===== config.mk =====
export PLATFORM = ihp-sg13g2
export DESIGN_NAME = mem_port_arbiter
export DESIGN_NICKNAME = d
export VERILOG_FILES = /design/src/rtl/mem_port_arbiter.sv
export SDC_FILE = /design/constraint.sdc
export NUM_CORES = 1
export LEC_CHECK = 0
export CELL_PAD_IN_SITES_DETAIL_PLACEMENT = 0
export CELL_PAD_IN_SITES_GLOBAL_PLACEMENT = 1
export CORE_MARGIN = 22
export CORE_UTILIZATION = 40
export CTS_CLUSTER_SIZE = 5
export DETAILED_ROUTE_END_ITERATION = 16
export DONT_BUFFER_PORTS = 1
export GPL_TIMING_DRIVEN = 1
export PLACE_DENSITY = 0.68
export SLEW_MARGIN = 25
export SYNTH_ARGS = -nofsm -noshare
export SYNTH_HDL_FRONTEND = slang
export SYNTH_SLANG_ARGS = --single-unit

===== constraint.sdc =====
create_clock -name clk -period 1.45 [get_ports clk]
set_input_delay 0 -clock clk [delete_from_list [all_inputs] [get_ports clk]]
set_output_delay 0 -clock clk [all_outputs]
set_load 0.005 [all_outputs]

===== src/rtl/mem_port_arbiter.sv =====
// Shares one memory port between an instruction-fetch client and a
// load/store client. Load/store wins ties, but the fetch side is guaranteed a
// slot after MAX_LS_STREAK consecutive load/store grants while it waits.
// Each access runs grant -> access (held until mem_ready) -> one-cycle
// response, during which the matching done pulse is driven.
//
// state  | meaning
// IDLE   | sample requests, pick a winner, load the mem_* request registers
// IF_ACC | fetch access outstanding on the memory port
// LS_ACC | load/store access outstanding on the memory port
// RESP   | done pulse for the finished access; requests are not sampled
module mem_port_arbiter #(
  parameter int ADDR_W        = 32,
  parameter int DATA_W        = 32,
  parameter int MAX_LS_STREAK = 3
) (
  input  logic                clk,
  input  logic                rst_n,
  input  logic                if_req,
  input  logic [ADDR_W-1:0]   if_addr,
  output logic [DATA_W-1:0]   if_rdata,
  output logic                if_done,
  input  logic                ls_req,
  input  logic                ls_we,
  input  logic [ADDR_W-1:0]   ls_addr,
  input  logic [DATA_W-1:0]   ls_wdata,
  input  logic [DATA_W/8-1:0] ls_wstrb,
  output logic [DATA_W-1:0]   ls_rdata,
  output logic                ls_done,
  output logic                mem_req,
  output logic                mem_we,
  output logic [ADDR_W-1:0]   mem_addr,
  output logic [DATA_W-1:0]   mem_wdata,
  output logic [DATA_W/8-1:0] mem_wstrb,
  input  logic [DATA_W-1:0]   mem_rdata,
  input  logic                mem_ready,
  output logic                grant_ls
);

  localparam int STRB_W = DATA_W / 8;
  // Counter must be able to hold MAX_LS_STREAK itself, since that is the
  // saturation value compared against.
  localparam int SW = (MAX_LS_STREAK < 1) ? 1 : $clog2(MAX_LS_STREAK + 1);
  localparam logic [SW-1:0] STREAK_MAX = SW'(MAX_LS_STREAK);

  typedef enum logic [1:0] {IDLE, IF_ACC, LS_ACC, RESP} state_t;

  state_t        state, state_nxt;
  logic [SW-1:0] streak;
  logic          pick_ls;
  logic          pick_if;

  // Arbitration: load/store first unless the fetch side has waited long enough.
  always_comb begin
    pick_ls = ls_req && !(if_req && (streak >= STREAK_MAX));
    pick_if = !pick_ls && if_req;
  end

  // State register.
  always_ff @(posedge clk or negedge rst_n) begin
    if (!rst_n) state <= IDLE;
    else        state <= state_nxt;
  end

  // Next-state decode.
  always_comb begin
    state_nxt = state;
    case (state)
      IDLE: begin
        if (pick_ls)      state_nxt = LS_ACC;
        else if (pick_if) state_nxt = IF_ACC;
      end
      IF_ACC:  if (mem_ready) state_nxt = RESP;
      LS_ACC:  if (mem_ready) state_nxt = RESP;
      RESP:    state_nxt = IDLE;
      default: state_nxt = IDLE;
    endcase
  end

  // Request registers, streak counter and read-data capture.
  always_ff @(posedge clk or negedge rst_n) begin
    if (!rst_n) begin
      mem_req   <= 1'b0;
      mem_we    <= 1'b0;
      mem_addr  <= '0;
      mem_wdata <= '0;
      mem_wstrb <= '0;
      grant_ls  <= 1'b0;
      streak    <= '0;
      if_rdata  <= '0;
      ls_rdata  <= '0;
    end else begin
      case (state)
        IDLE: begin
          if (pick_ls) begin
            mem_req   <= 1'b1;
            mem_we    <= ls_we;
            mem_addr  <= ls_addr;
            mem_wdata <= ls_wdata;
            // Loads never carry byte enables onto the port.
            mem_wstrb <= ls_we ? ls_wstrb : STRB_W'(0);
            grant_ls  <= 1'b1;
            if (streak != STREAK_MAX) streak <= streak + SW'(1);
          end else if (pick_if) begin
            mem_req   <= 1'b1;
            mem_we    <= 1'b0;
            mem_addr  <= if_addr;
            mem_wdata <= '0;
            mem_wstrb <= '0;
            grant_ls  <= 1'b0;
            streak    <= '0;
          end
        end
        IF_ACC: begin
          if (mem_ready) begin
            mem_req  <= 1'b0;
            if_rdata <= mem_rdata;
          end
        end
        LS_ACC: begin
          if (mem_ready) begin
            mem_req <= 1'b0;
            if (!mem_we) ls_rdata <= mem_rdata;
          end
        end
        default: ;
      endcase
    end
  end

  // Done pulses are decoded from RESP so an async reset kills them at once.
  always_comb begin
    if_done = (state == RESP) && !grant_ls;
    ls_done = (state == RESP) &&  grant_ls;
  end

endmodule


==> metrics.md, run 1 <==
| Metric | Value |
|---|---|
| Pre-CTS worst setup slack | `0.2309 ns` |
| Number of optimization iterations in the first detailed-route pass | `4` |
| Most frequent standard cell in the layout excluding fill and tap cells | `dfrbpq_1` |
| Result of the run | `finished with violations` |
| Final Hold Viols | `139` |
| Post-DR wirelength/cell | `39.35 microns` |
| Placer Congestion | `0.6027` |
| Area added between synthesis and finish | `37.48%` |
| Capturing point of the worst reg2reg path | `mem_addr[17]$_DFFE_PN0P_` |
| Final-layout worst hold slack | `-0.2521 ns` |
| Post-synthesis instance area | `0.01035 sq mm` |
| Xor and xnor fraction of the mapped netlist area | `0%` |
| Effective utilization at floorplan | `40.56%` |
| Slack of the worst reg-to-reg path | `0.05 ns` |
| Placed insts | `488` |
| Std-Cell Rows | `42` |
| Drt first-iter violations | `270` |
| Depth of the worst register-to-register path | `6` |
| Final Instance Area | `0.01424 sq mm` |
| N_taps | `0` |
| Yosys cell types | `20` |
| Maximum fanout encountered on the critical timing path | `7` |
| Fmax | `713.4 MHz` |
| Fraction of synthesized area in multiplexers | `11.25%` |
| Violated checks | `hold timing, fanout limit` |
| Count of antenna-violating nets left after detailed routing | `0` |
| Reg-to-Reg Start | `streak[0]$_DFFE_PN0P_` |
| Number of synthesized register bits | `139` |
| DRC | `0` |
| Overall die area | `0.04198 sq mm` |
| Synthesized instance count | `472` |
| Register area share after synthesis | `65.78%` |
| Final standard cell count with taps included and fillers excluded | `695` |
| Dominant combinational cell family by area after synthesis | `multiplexers` |
| Max-fanout violation count | `1` |
| Number of nets in the layout | `824` |
| Area post-placement | `0.01033 sq mm` |
| Routed Wire Length | `27350 microns` |
| Clock buffer depth | `3` |
| Antenna violations before repair | `0` |
| Worst slew slack as a fraction of its limit | `90.71%` |
| Post-synthesis simple-gate area fraction | `4.820%` |
| Path class of the lowest-slack min-delay path | `in -> async` |
| Half-perimeter wire length of the detailed placement result | `18610 microns` |
| Boundary Pins | `275` |
| Number of diodes added for antenna fixing | `0` |
| Via count | `4490` |
| Layout cell share with drive strength beyond 1 | `9.640%` |
| Total overflow reported by the global router | `0` |
| Post-route minimum period | `1.402 ns` |
| Worst vdd rail ir drop | `10.73 mV` |
| Type of origin of the critical path | `flop` |
| Post-DR vias/cell | `6.460` |
| Clock Skew | `0.007298 ns` |
| Syn avg cell area | `21.94 sq um` |
| Final Total Pwr | `0.01595 W` |
| Highest-count cells in the layout ignoring fill and taps | `dfrbpq_1 (139), dlygate4sd3_1 (138), inv_1 (78), a22oi_1 (65), mux2_1 (62)` |
| Clk sinks | `139` |
| Number of warnings issued by yosys | `1` |
| Largest net degree at the start of global routing | `140` |
| Pwr/cell area | `1121 mW/mm^2` |
| Slew of the pin with the lowest slew margin | `0.2328 ns` |
| Cell chosen for the clock root | `buf_8` |
| Worst Setup Path Type | `reg -> reg` |
| Setup WS post-layout | `0.04821 ns` |
| Syn_nets | `610` |
| Total Routing Usage GR | `8.227%` |
| Number of global-route vias before repair | `4490` |
| IO buf count | `0` |
| CTS tree | `built` |
| Leakage | `859.6 nW` |
| Final setup vio count | `0` |
| Overall die height | `204.9 microns` |
| TritonCTS buffer count | `49` |
| Kind of end point of the critical path | `flop` |
| Maximum level of the CTS H-tree | `5` |
| Wire length of the first global-routing pass | `37530 microns` |
| Final setup TNS | `0 ns` |
| Required time reported for the critical path endpoint | `1.69 ns` |
| Max-cap violation count | `0` |
| Clock latency of the later-clocked register in the worst-skew pair | `0.37 ns` |
| Pins Over Slew Limit | `0` |
| Die X-Extent | `204.9 microns` |
| Data arrival, critical path | `1.64 ns` |
| Tcrit/Tclk final | `96.67%` |
| Compound-cell area share of the yosys netlist | `10.83%` |
| Std-Cell Core Area | `0.02553 sq mm` |
| CTS clk-pin slew, worst paths | `0.03 ns` |
-- cell families (layout without fill, tap and decap cells) --
| logic type | count (synthesis) | after routing |
|---|---|---|
| compound gates | 110 | 110 |
| buf+inv | 97 | 320 |
| flops | 139 | 139 |
| mux | 64 | 64 |
| simple gates | 62 | 62 |
-- how the worst max path moves through the flow --
stage	endpoint	slack, ns	from	cells after the start
final	mem_addr[17]$_DFFE_PN0P_	0.05	streak[0]$_DFFE_PN0P_	6
after global routing	mem_addr[17]$_DFFE_PN0P_	-0.05	streak[0]$_DFFE_PN0P_	6
after CTS	mem_addr[17]$_DFFE_PN0P_	0.04	streak[0]$_DFFE_PN0P_	6
after detailed placement	mem_wdata[26]$_DFFE_PN0P_	0.23	state[0]$_DFFE_PN0P_	7
after global placement	ls_rdata[25]$_DFFE_PN0P_	0.32	state[1]$_DFFE_PN0P_	5
after floorplan	ls_rdata[10]$_DFFE_PN0P_	0.53	state[0]$_DFFE_PN0P_	4
-- cell usage after synthesis --
library cell | n | area share, %
and2_1 | 2 | 0.18
nand2_1 | 42 | 2.9
mux2_1 | 62 | 11
mux2_2 | 2 | 0.39
a22oi_1 | 65 | 6.8
nand2b_1 | 2 | 0.18
and3_1 | 2 | 0.25
nand3_1 | 7 | 0.61
nor2_2 | 2 | 0.21
o21ai_1 | 8 | 0.70
a21oi_1 | 35 | 3.1
buf_2 | 15 | 1.3
buf_1 | 2 | 0.14
nand3b_1 | 2 | 0.25
buf_8 | 6 | 1.4
buf_4 | 7 | 0.98
nor2_1 | 3 | 0.21
a21o_1 | 2 | 0.25
dfrbpq_1 | 139 | 66
inv_1 | 67 | 3.5
-- through the flow --
stage / util [%] / hold slack (ns)
floorplan: - / 0.06890
global placement: 40.47 / 0.07732
detailed placement: 40.47 / 0.07578
CTS: 53.63 / -0.2330
global route: 55.76 / -0.2529
finish: 55.76 / -0.2521
-- cell type report --
class | instances | area [sq um]
fillers | 1220 | 11290
flip-flops and latches | 139 | 6809
multi-input cells | 236 | 2792
repair buffers | 193 | 2705
clock buffers | 49 | 1504
inverters | 67 | 364.7
clock inverters | 11 | 59.88
-- repair_timing --
item | in CTS | in global routing
endpoints found under the hold margin | 277 | 141
setup endpoints to repair | 0 | 3
hold buffers | 110 | 28
resized for setup | 0 | 5
setup buffers | 0 | 9
-- state kept, by name (all words and copies together) (netlist names) --
signal / cells
mem_addr: 32
mem_we: 1
mem_wdata: 32
mem_wstrb: 4
mem_req: 1
streak: 2
grant_ls: 1
state: 2
ls_rdata: 32
if_rdata: 32
-- worst max-delay path, stage by stage (launching register included) --
cell           delay (ns)
dfrbpq_1             0.22
nand3_1              0.16
and2_2               0.17
buf_2                0.13
a21oi_1              0.11
a22oi_1              0.09
dlygate4sd3_1        0.40
-- power by group --
group | switching [W] | total, W | internal, W
clock | 0.00137 | 0.00466 | 0.00329
combinational | 0.00115 | 0.00259 | 0.00144
sequential | 0.00104 | 0.00871 | 0.00767
total | 0.00356 | 0.0160 | 0.0124
-- layer usage --
layer	global-route usage [%]	wire, microns
Metal4	0.2323	1192
Metal3	13.03	11820
Metal5	0	19
Metal2	20.50	14320
(Power assumes the default switching activity.)
==> run 2: changes to the inputs <==
==> constraint.sdc (replaced) <==
create_clock -name clk -period 1.45 [get_ports clk]
set_input_delay 0.2175 -clock clk [delete_from_list [all_inputs] [get_ports clk]]
set_output_delay 0.2175 -clock clk [all_outputs]
set_load 0.005 [all_outputs]
==> run 2 against run 1 <==
The flow still finishes with violations (hold timing, fanout limit). Register-to-register slack gained 0.02 ns. Non-clock buffer count fell by 16. Maximum frequency rose by 1.3%. Sequential share of layout area increased by 0.62 points. Die area unchanged. Via count is 3.3% lower. Largest power group unchanged.
==> metrics.md, run 2 (synthesized netlist as in run 1, its figures left out) <==
| Metric | Value |
|---|---|
| Maximum level of the CTS H-tree | `5` |
| Count of antenna-violating nets left after detailed routing | `0` |
| Drt first-iter violations | `288` |
| Pins Over Slew Limit | `0` |
| Total Routing Usage GR | `8.136%` |
| Routed Wire Length | `26560 microns` |
| Cell chosen for the clock root | `buf_8` |
| Path class of the lowest-slack min-delay path | `in -> async` |
| Pre-CTS worst setup slack | `0.2230 ns` |
| Setup WS post-layout | `0.06660 ns` |
| Largest net degree at the start of global routing | `138` |
| Type of origin of the critical path | `flop` |
| Highest-count cells in the layout ignoring fill and taps | `dfrbpq_1 (137), dlygate4sd3_1 (126), inv_1 (78), a22oi_1 (65), mux2_1 (62)` |
| IO buf count | `0` |
| Post-DR wirelength/cell | `39.11 microns` |
| Cell-by-cell listing of the critical path | `nor2_2, o21ai_1, buf_2, buf_1, a21oi_1, a22oi_1, dlygate4sd3_1` |
| Final setup vio count | `0` |
| Number of global-route vias before repair | `4425` |
| Number of diodes added for antenna fixing | `0` |
| DRC | `0` |
| Boundary Pins | `275` |
| Layout cell share with drive strength beyond 1 | `10.01%` |
| Final Total Pwr | `0.01591 W` |
| Max-cap violation count | `0` |
| Overall die height | `204.9 microns` |
| Post-DR vias/cell | `6.393` |
| Die X-Extent | `204.9 microns` |
| Most frequent standard cell in the layout excluding fill and tap cells | `dfrbpq_1` |
| Antenna violations before repair | `0` |
| Final Hold Viols | `17` |
| Via count | `4341` |
| Area added between synthesis and finish | `35.78%` |
| Worst slew slack as a fraction of its limit | `86.74%` |
| Placed insts | `490` |
| CTS tree | `built` |
| Number of nets in the layout | `808` |
| N_taps | `0` |
| Std-Cell Rows | `42` |
| Data arrival, critical path | `1.63 ns` |
| Pwr/cell area | `1131 mW/mm^2` |
| Clock Skew | `0.006573 ns` |
| Clk sinks | `139` |
| Required time reported for the critical path endpoint | `1.69 ns` |
| Maximum fanout encountered on the critical timing path | `7` |
| Number of optimization iterations in the first detailed-route pass | `5` |
| Std-Cell Core Area | `0.02553 sq mm` |
| CTS clk-pin slew, worst paths | `0.03 ns` |
| Kind of end point of the critical path | `flop` |
| Total overflow reported by the global router | `0` |
| Effective utilization at floorplan | `40.56%` |
| Wire length of the first global-routing pass | `37350 microns` |
| Clock buffer depth | `3` |
| Result of the run | `finished with violations` |
| Placer Congestion | `0.6024` |
| Slew of the pin with the lowest slew margin | `0.3324 ns` |
| Post-route minimum period | `1.383 ns` |
| Leakage | `863.8 nW` |
| Worst Setup Path Type | `reg -> reg` |
| Cell type of the slowest stage on the worst timing path | `dlygate4sd3_1` |
| TritonCTS buffer count | `49` |
| Final setup TNS | `0 ns` |
| Final standard cell count with taps included and fillers excluded | `679` |
| Clock latency of the later-clocked register in the worst-skew pair | `0.37 ns` |
| Tcrit/Tclk final | `95.41%` |
| Max-fanout violation count | `2` |
| Slowest stage delay, CP | `0.40 ns` |
| Fmax | `722.9 MHz` |
| Final-layout worst hold slack | `-0.01977 ns` |
| Violated checks | `hold timing, fanout limit` |
| Worst vdd rail ir drop | `12.71 mV` |
| Overall die area | `0.04198 sq mm` |
| Half-perimeter wire length of the detailed placement result | `18690 microns` |
[run 2: changes by cell type in the layout (fill, tap and decap cells not counted), sizes merged]
cell,previous run,this run
dlygate4sd3,138,126
buf,104,100
[run 2: path summary, 6_finish.rpt]
path / start / to / slack [ns] / depth (start not counted)
worst max register to register: state[1]$_DFFE_PN0P_ / mem_addr[27]$_DFFE_PN0P_ / 0.07 / 7
worst min-delay path: rst_n / mem_wdata[22]$_DFFE_PN0P_ / -0.02 / 0
min in group clk: ls_addr[9] / mem_addr[9]$_DFFE_PN0P_ / 0 / 2
worst min register to register: mem_wstrb[0]$_DFFE_PN0P_ / mem_wstrb[0]$_DFFE_PN0P_ / 0.31 / 2
max in group asynchronous: rst_n / streak[0]$_DFFE_PN0P_ / 0.78 / 1
worst max-delay path: state[1]$_DFFE_PN0P_ / mem_addr[27]$_DFFE_PN0P_ / 0.07 / 7
[run 2: layout make-up]
| type | instances | area [sq um] |
|---|---|---|
| clock buffer | 49 | 1504 |
| clock inverter | 11 | 59.88 |
| fill | 1246 | 11470 |
| inverter | 67 | 364.7 |
| multi-input combinational | 236 | 2789 |
| sequential | 139 | 6813 |
| timing repair buffer | 177 | 2529 |
[run 2: metal layers]
metal / track usage (%) / up-vias / part of all wire, % / wire, microns
Metal1: - / 2141 / - / -
Metal2: 20.53 / 2067 / 52 / 13920
Metal3: 12.74 / 130 / 44 / 11630
Metal4: 0.1689 / 3 / 3.8 / 1000
Metal5: 0 / - / 0.023 / 6
[run 2: repair_timing]
item	in CTS	in global routing
gates resized for setup	0	4
endpoints found under the hold margin	139	25
hold buffers	111	15
setup endpoints to repair	0	2
setup buffers	0	3
[run 2: power breakdown]
part,switching [W],total (W),internal [W]
Sequential,0.00104,0.00872,0.00767
Clock,0.00138,0.00467,0.00329
Combinational,0.00110,0.00252,0.00142
[run 2: through the flow]
stage                     instance area [sq um]  util [%]
final                                     14060     55.07
after global routing                      14060     55.07
after CTS                                 13790     54.00
after detailed placement                  10410     40.77
after global placement                    10410     40.77
after floorplan                           10350         -
[run 2: critical path: cells and delay by family (launching register included)]
family | cells | cell delay (ns)
DFF | 1 | 0.20
buffers and inverters | 3 | 0.65
and+or+nand+nor | 1 | 0.12
AOI/OAI and AO/OA | 3 | 0.29
==> run 3: changes to the inputs <==
--- a/config.mk
+++ b/config.mk
@@ -7,13 +7,14 @@
 export LEC_CHECK = 0
 export CELL_PAD_IN_SITES_DETAIL_PLACEMENT = 0
 export CELL_PAD_IN_SITES_GLOBAL_PLACEMENT = 1
-export CORE_MARGIN = 22
 export CORE_UTILIZATION = 40
 export CTS_CLUSTER_SIZE = 5
 export DETAILED_ROUTE_END_ITERATION = 16
 export DONT_BUFFER_PORTS = 1
 export GPL_TIMING_DRIVEN = 1
 export PLACE_DENSITY = 0.68
+export REMOVE_ABC_BUFFERS = 1
+export SETUP_SLACK_MARGIN = 0.02
 export SLEW_MARGIN = 25
 export SYNTH_ARGS = -nofsm -noshare
 export SYNTH_HDL_FRONTEND = slang
==> run 3 against run 2 <==
Design area shrank 0.57%. Critical path type unchanged. Sequential power hardly changed. Maximum frequency increased by 1.7%. Setup slack improved by 0.024 ns. Sequential share of layout area rose by 0.28 points. Global-route usage grew 0.72 points. Clock power up 1%. Non-clock buffer count down 6. First-iteration DRC count shrank 25%. The run still ends with hold timing, fanout limit unresolved. Critical endpoint is now mem_addr[29]$_DFFE_PN0P_.
==> metrics.md, run 3 (synthesized netlist as in run 1, its figures left out) <==
| Metric | Value |
|---|---|
| Result of the run | `finished with violations` |
| Violated checks | `hold timing, fanout limit` |
| Placer Congestion | `0.6343` |
| Layout cell share with drive strength beyond 1 | `11.44%` |
| Drt first-iter violations | `215` |
| Worst vdd rail ir drop | `8.634 mV` |
| Worst Setup Path Type | `reg -> reg` |
| IO buf count | `0` |
| Max-cap violation count | `0` |
| Final Hold Viols | `40` |
| Wire length of the first global-routing pass | `37400 microns` |
| Final core utilization | `54.93%` |
| Number of global-route vias before repair | `4489` |
| CTS clk-pin slew, worst paths | `0.03 ns` |
| Clock Skew | `0.02223 ns` |
| DRC | `0` |
| Area post-placement | `0.01038 sq mm` |
| Half-perimeter wire length of the detailed placement result | `17520 microns` |
| Area added between synthesis and finish | `35.01%` |
| Std-Cell Core Area | `0.02545 sq mm` |
| Routed Wire Length | `26310 microns` |
| Maximum level of the CTS H-tree | `5` |
| Data arrival, critical path | `1.60 ns` |
| Number of diodes added for antenna fixing | `0` |
| Post-DR vias/cell | `6.441` |
| Number of optimization iterations in the first detailed-route pass | `4` |
| Via count | `4335` |
| Overall die height | `195.9 microns` |
| Metal3 layer wire length in the routed design | `12760 microns` |
| Total Routing Usage GR | `8.852%` |
| CTS tree | `built` |
| Highest-count cells in the layout ignoring fill and taps | `dfrbpq_1 (137), dlygate4sd3_1 (121), inv_1 (78), a22oi_1 (65), mux2_1 (62)` |
| Number of nets in the layout | `802` |
| Max-fanout violation count | `1` |
| Leakage | `862.0 nW` |
| Maximum fanout encountered on the critical timing path | `7` |
| Type of origin of the critical path | `flop` |
| Cell chosen for the clock root | `buf_8` |
| Final-layout fill cell count | `1239` |
| Kind of end point of the critical path | `flop` |
| Final setup vio count | `0` |
| Required time reported for the critical path endpoint | `1.69 ns` |
| Final-layout worst hold slack | `-0.01492 ns` |
| Antenna violations before repair | `0` |
| Top layer reached by signal wires | `Metal4` |
| N_taps | `0` |
| Clk sinks | `139` |
| Slew of the pin with the lowest slew margin | `0.3914 ns` |
| Pins Over Slew Limit | `0` |
| Pwr/cell area | `1149 mW/mm^2` |
| Post-DR wirelength/cell | `39.10 microns` |
| Fmax | `735.5 MHz` |
| Post-route minimum period | `1.360 ns` |
| Tcrit/Tclk final | `93.77%` |
| Path class of the lowest-slack min-delay path | `in -> async` |
| Final Instance Area | `0.01398 sq mm` |
| Count of antenna-violating nets left after detailed routing | `0` |
| Die X-Extent | `195.9 microns` |
| Std-Cell Rows | `42` |
| Worst slew slack as a fraction of its limit | `84.39%` |
| Clock latency of the later-clocked register in the worst-skew pair | `0.38 ns` |
| Total routed wire length on the Metal2 layer | `12960 microns` |
| Most frequent standard cell in the layout excluding fill and tap cells | `dfrbpq_1` |
| Effective utilization at floorplan | `40.68%` |
| Clock buffer depth | `3` |
| TritonCTS buffer count | `49` |
| Overall die area | `0.03837 sq mm` |
| Total overflow reported by the global router | `0` |
| Boundary Pins | `275` |
| Largest net degree at the start of global routing | `140` |
| Detail Route Metal4 WL | `592 microns` |
## run 3: changes by cell type in the layout (fill, tap and decap cells not counted), sizes merged
cell and delta:
dlygate4sd3 -5, buf -1
## run 3: worst max-delay path, cell delays in order, from the launching register on
cell	delay, ns
dfrbpq_1	0.21
nand3_1	0.15
and2_2	0.18
buf_1	0.14
a21oi_1	0.10
a22oi_1	0.06
dlygate4sd3_1	0.40
## run 3: layer usage
| metal | global-route usage [%] | up-vias |
|---|---|---|
| Metal1 | - | 2134 |
| Metal2 | 21.00 | 2092 |
| Metal3 | 14.95 | 109 |
| Metal4 | 0.08108 | 0 |
| Metal5 | 0 | - |
## run 3: stage by stage
step	total power [W]	cells	setup slack, ns	TNS (ns)
finish	0.01606	673	0.09033	0
global route	0.01675	673	-0.004966	-0.004966
CTS	0.01596	658	0.04245	0
detailed placement	0.01095	488	0.1961	0
global placement	0.01087	488	0.2446	0
floorplan	0.01009	442	-1.736	-131.25
## run 3: final cells by class
class / count / area, sq um / share of cell area, %
clock inverters: 11 / 59.88 / 0.4283
multi-input cells: 236 / 2792 / 19.97
flip-flops and latches: 139 / 6813 / 48.73
clock buffers: 49 / 1504 / 10.76
repair buffers: 171 / 2446 / 17.50
inverters: 67 / 364.7 / 2.609
## run 3: power breakdown
group | total [W] | internal, W | switching [W]
combinational | 0.00263 | 0.00149 | 0.00114
clock | 0.00473 | 0.00329 | 0.00144
sequential | 0.00870 | 0.00767 | 0.00103
## run 3: final timing paths
kind | from | end | slack (ns) | cells past startpoint
max in group asynchronous | rst_n | mem_addr[16]$_DFFE_PN0P_ | 0.92 | 1
min in group clk | ls_addr[1] | mem_addr[1]$_DFFE_PN0P_ | 0 | 2
hold / removal | rst_n | mem_addr[1]$_DFFE_PN0P_ | -0.01 | 0
setup reg to reg | streak[0]$_DFFE_PN0P_ | mem_addr[29]$_DFFE_PN0P_ | 0.09 | 6
setup / recovery | streak[0]$_DFFE_PN0P_ | mem_addr[29]$_DFFE_PN0P_ | 0.09 | 6
hold reg to reg | mem_wstrb[3]$_DFFE_PN0P_ | mem_wstrb[3]$_DFFE_PN0P_ | 0.31 | 2
## run 3: what timing repair did
| action | CTS | global route |
|---|---|---|
| resized for setup | 0 | 9 |
| endpoints found under the setup margin | 0 | 5 |
| hold buffers | 110 | 11 |
| setup buffers | 0 | 4 |
| hold endpoints to repair | 137 | 9 |
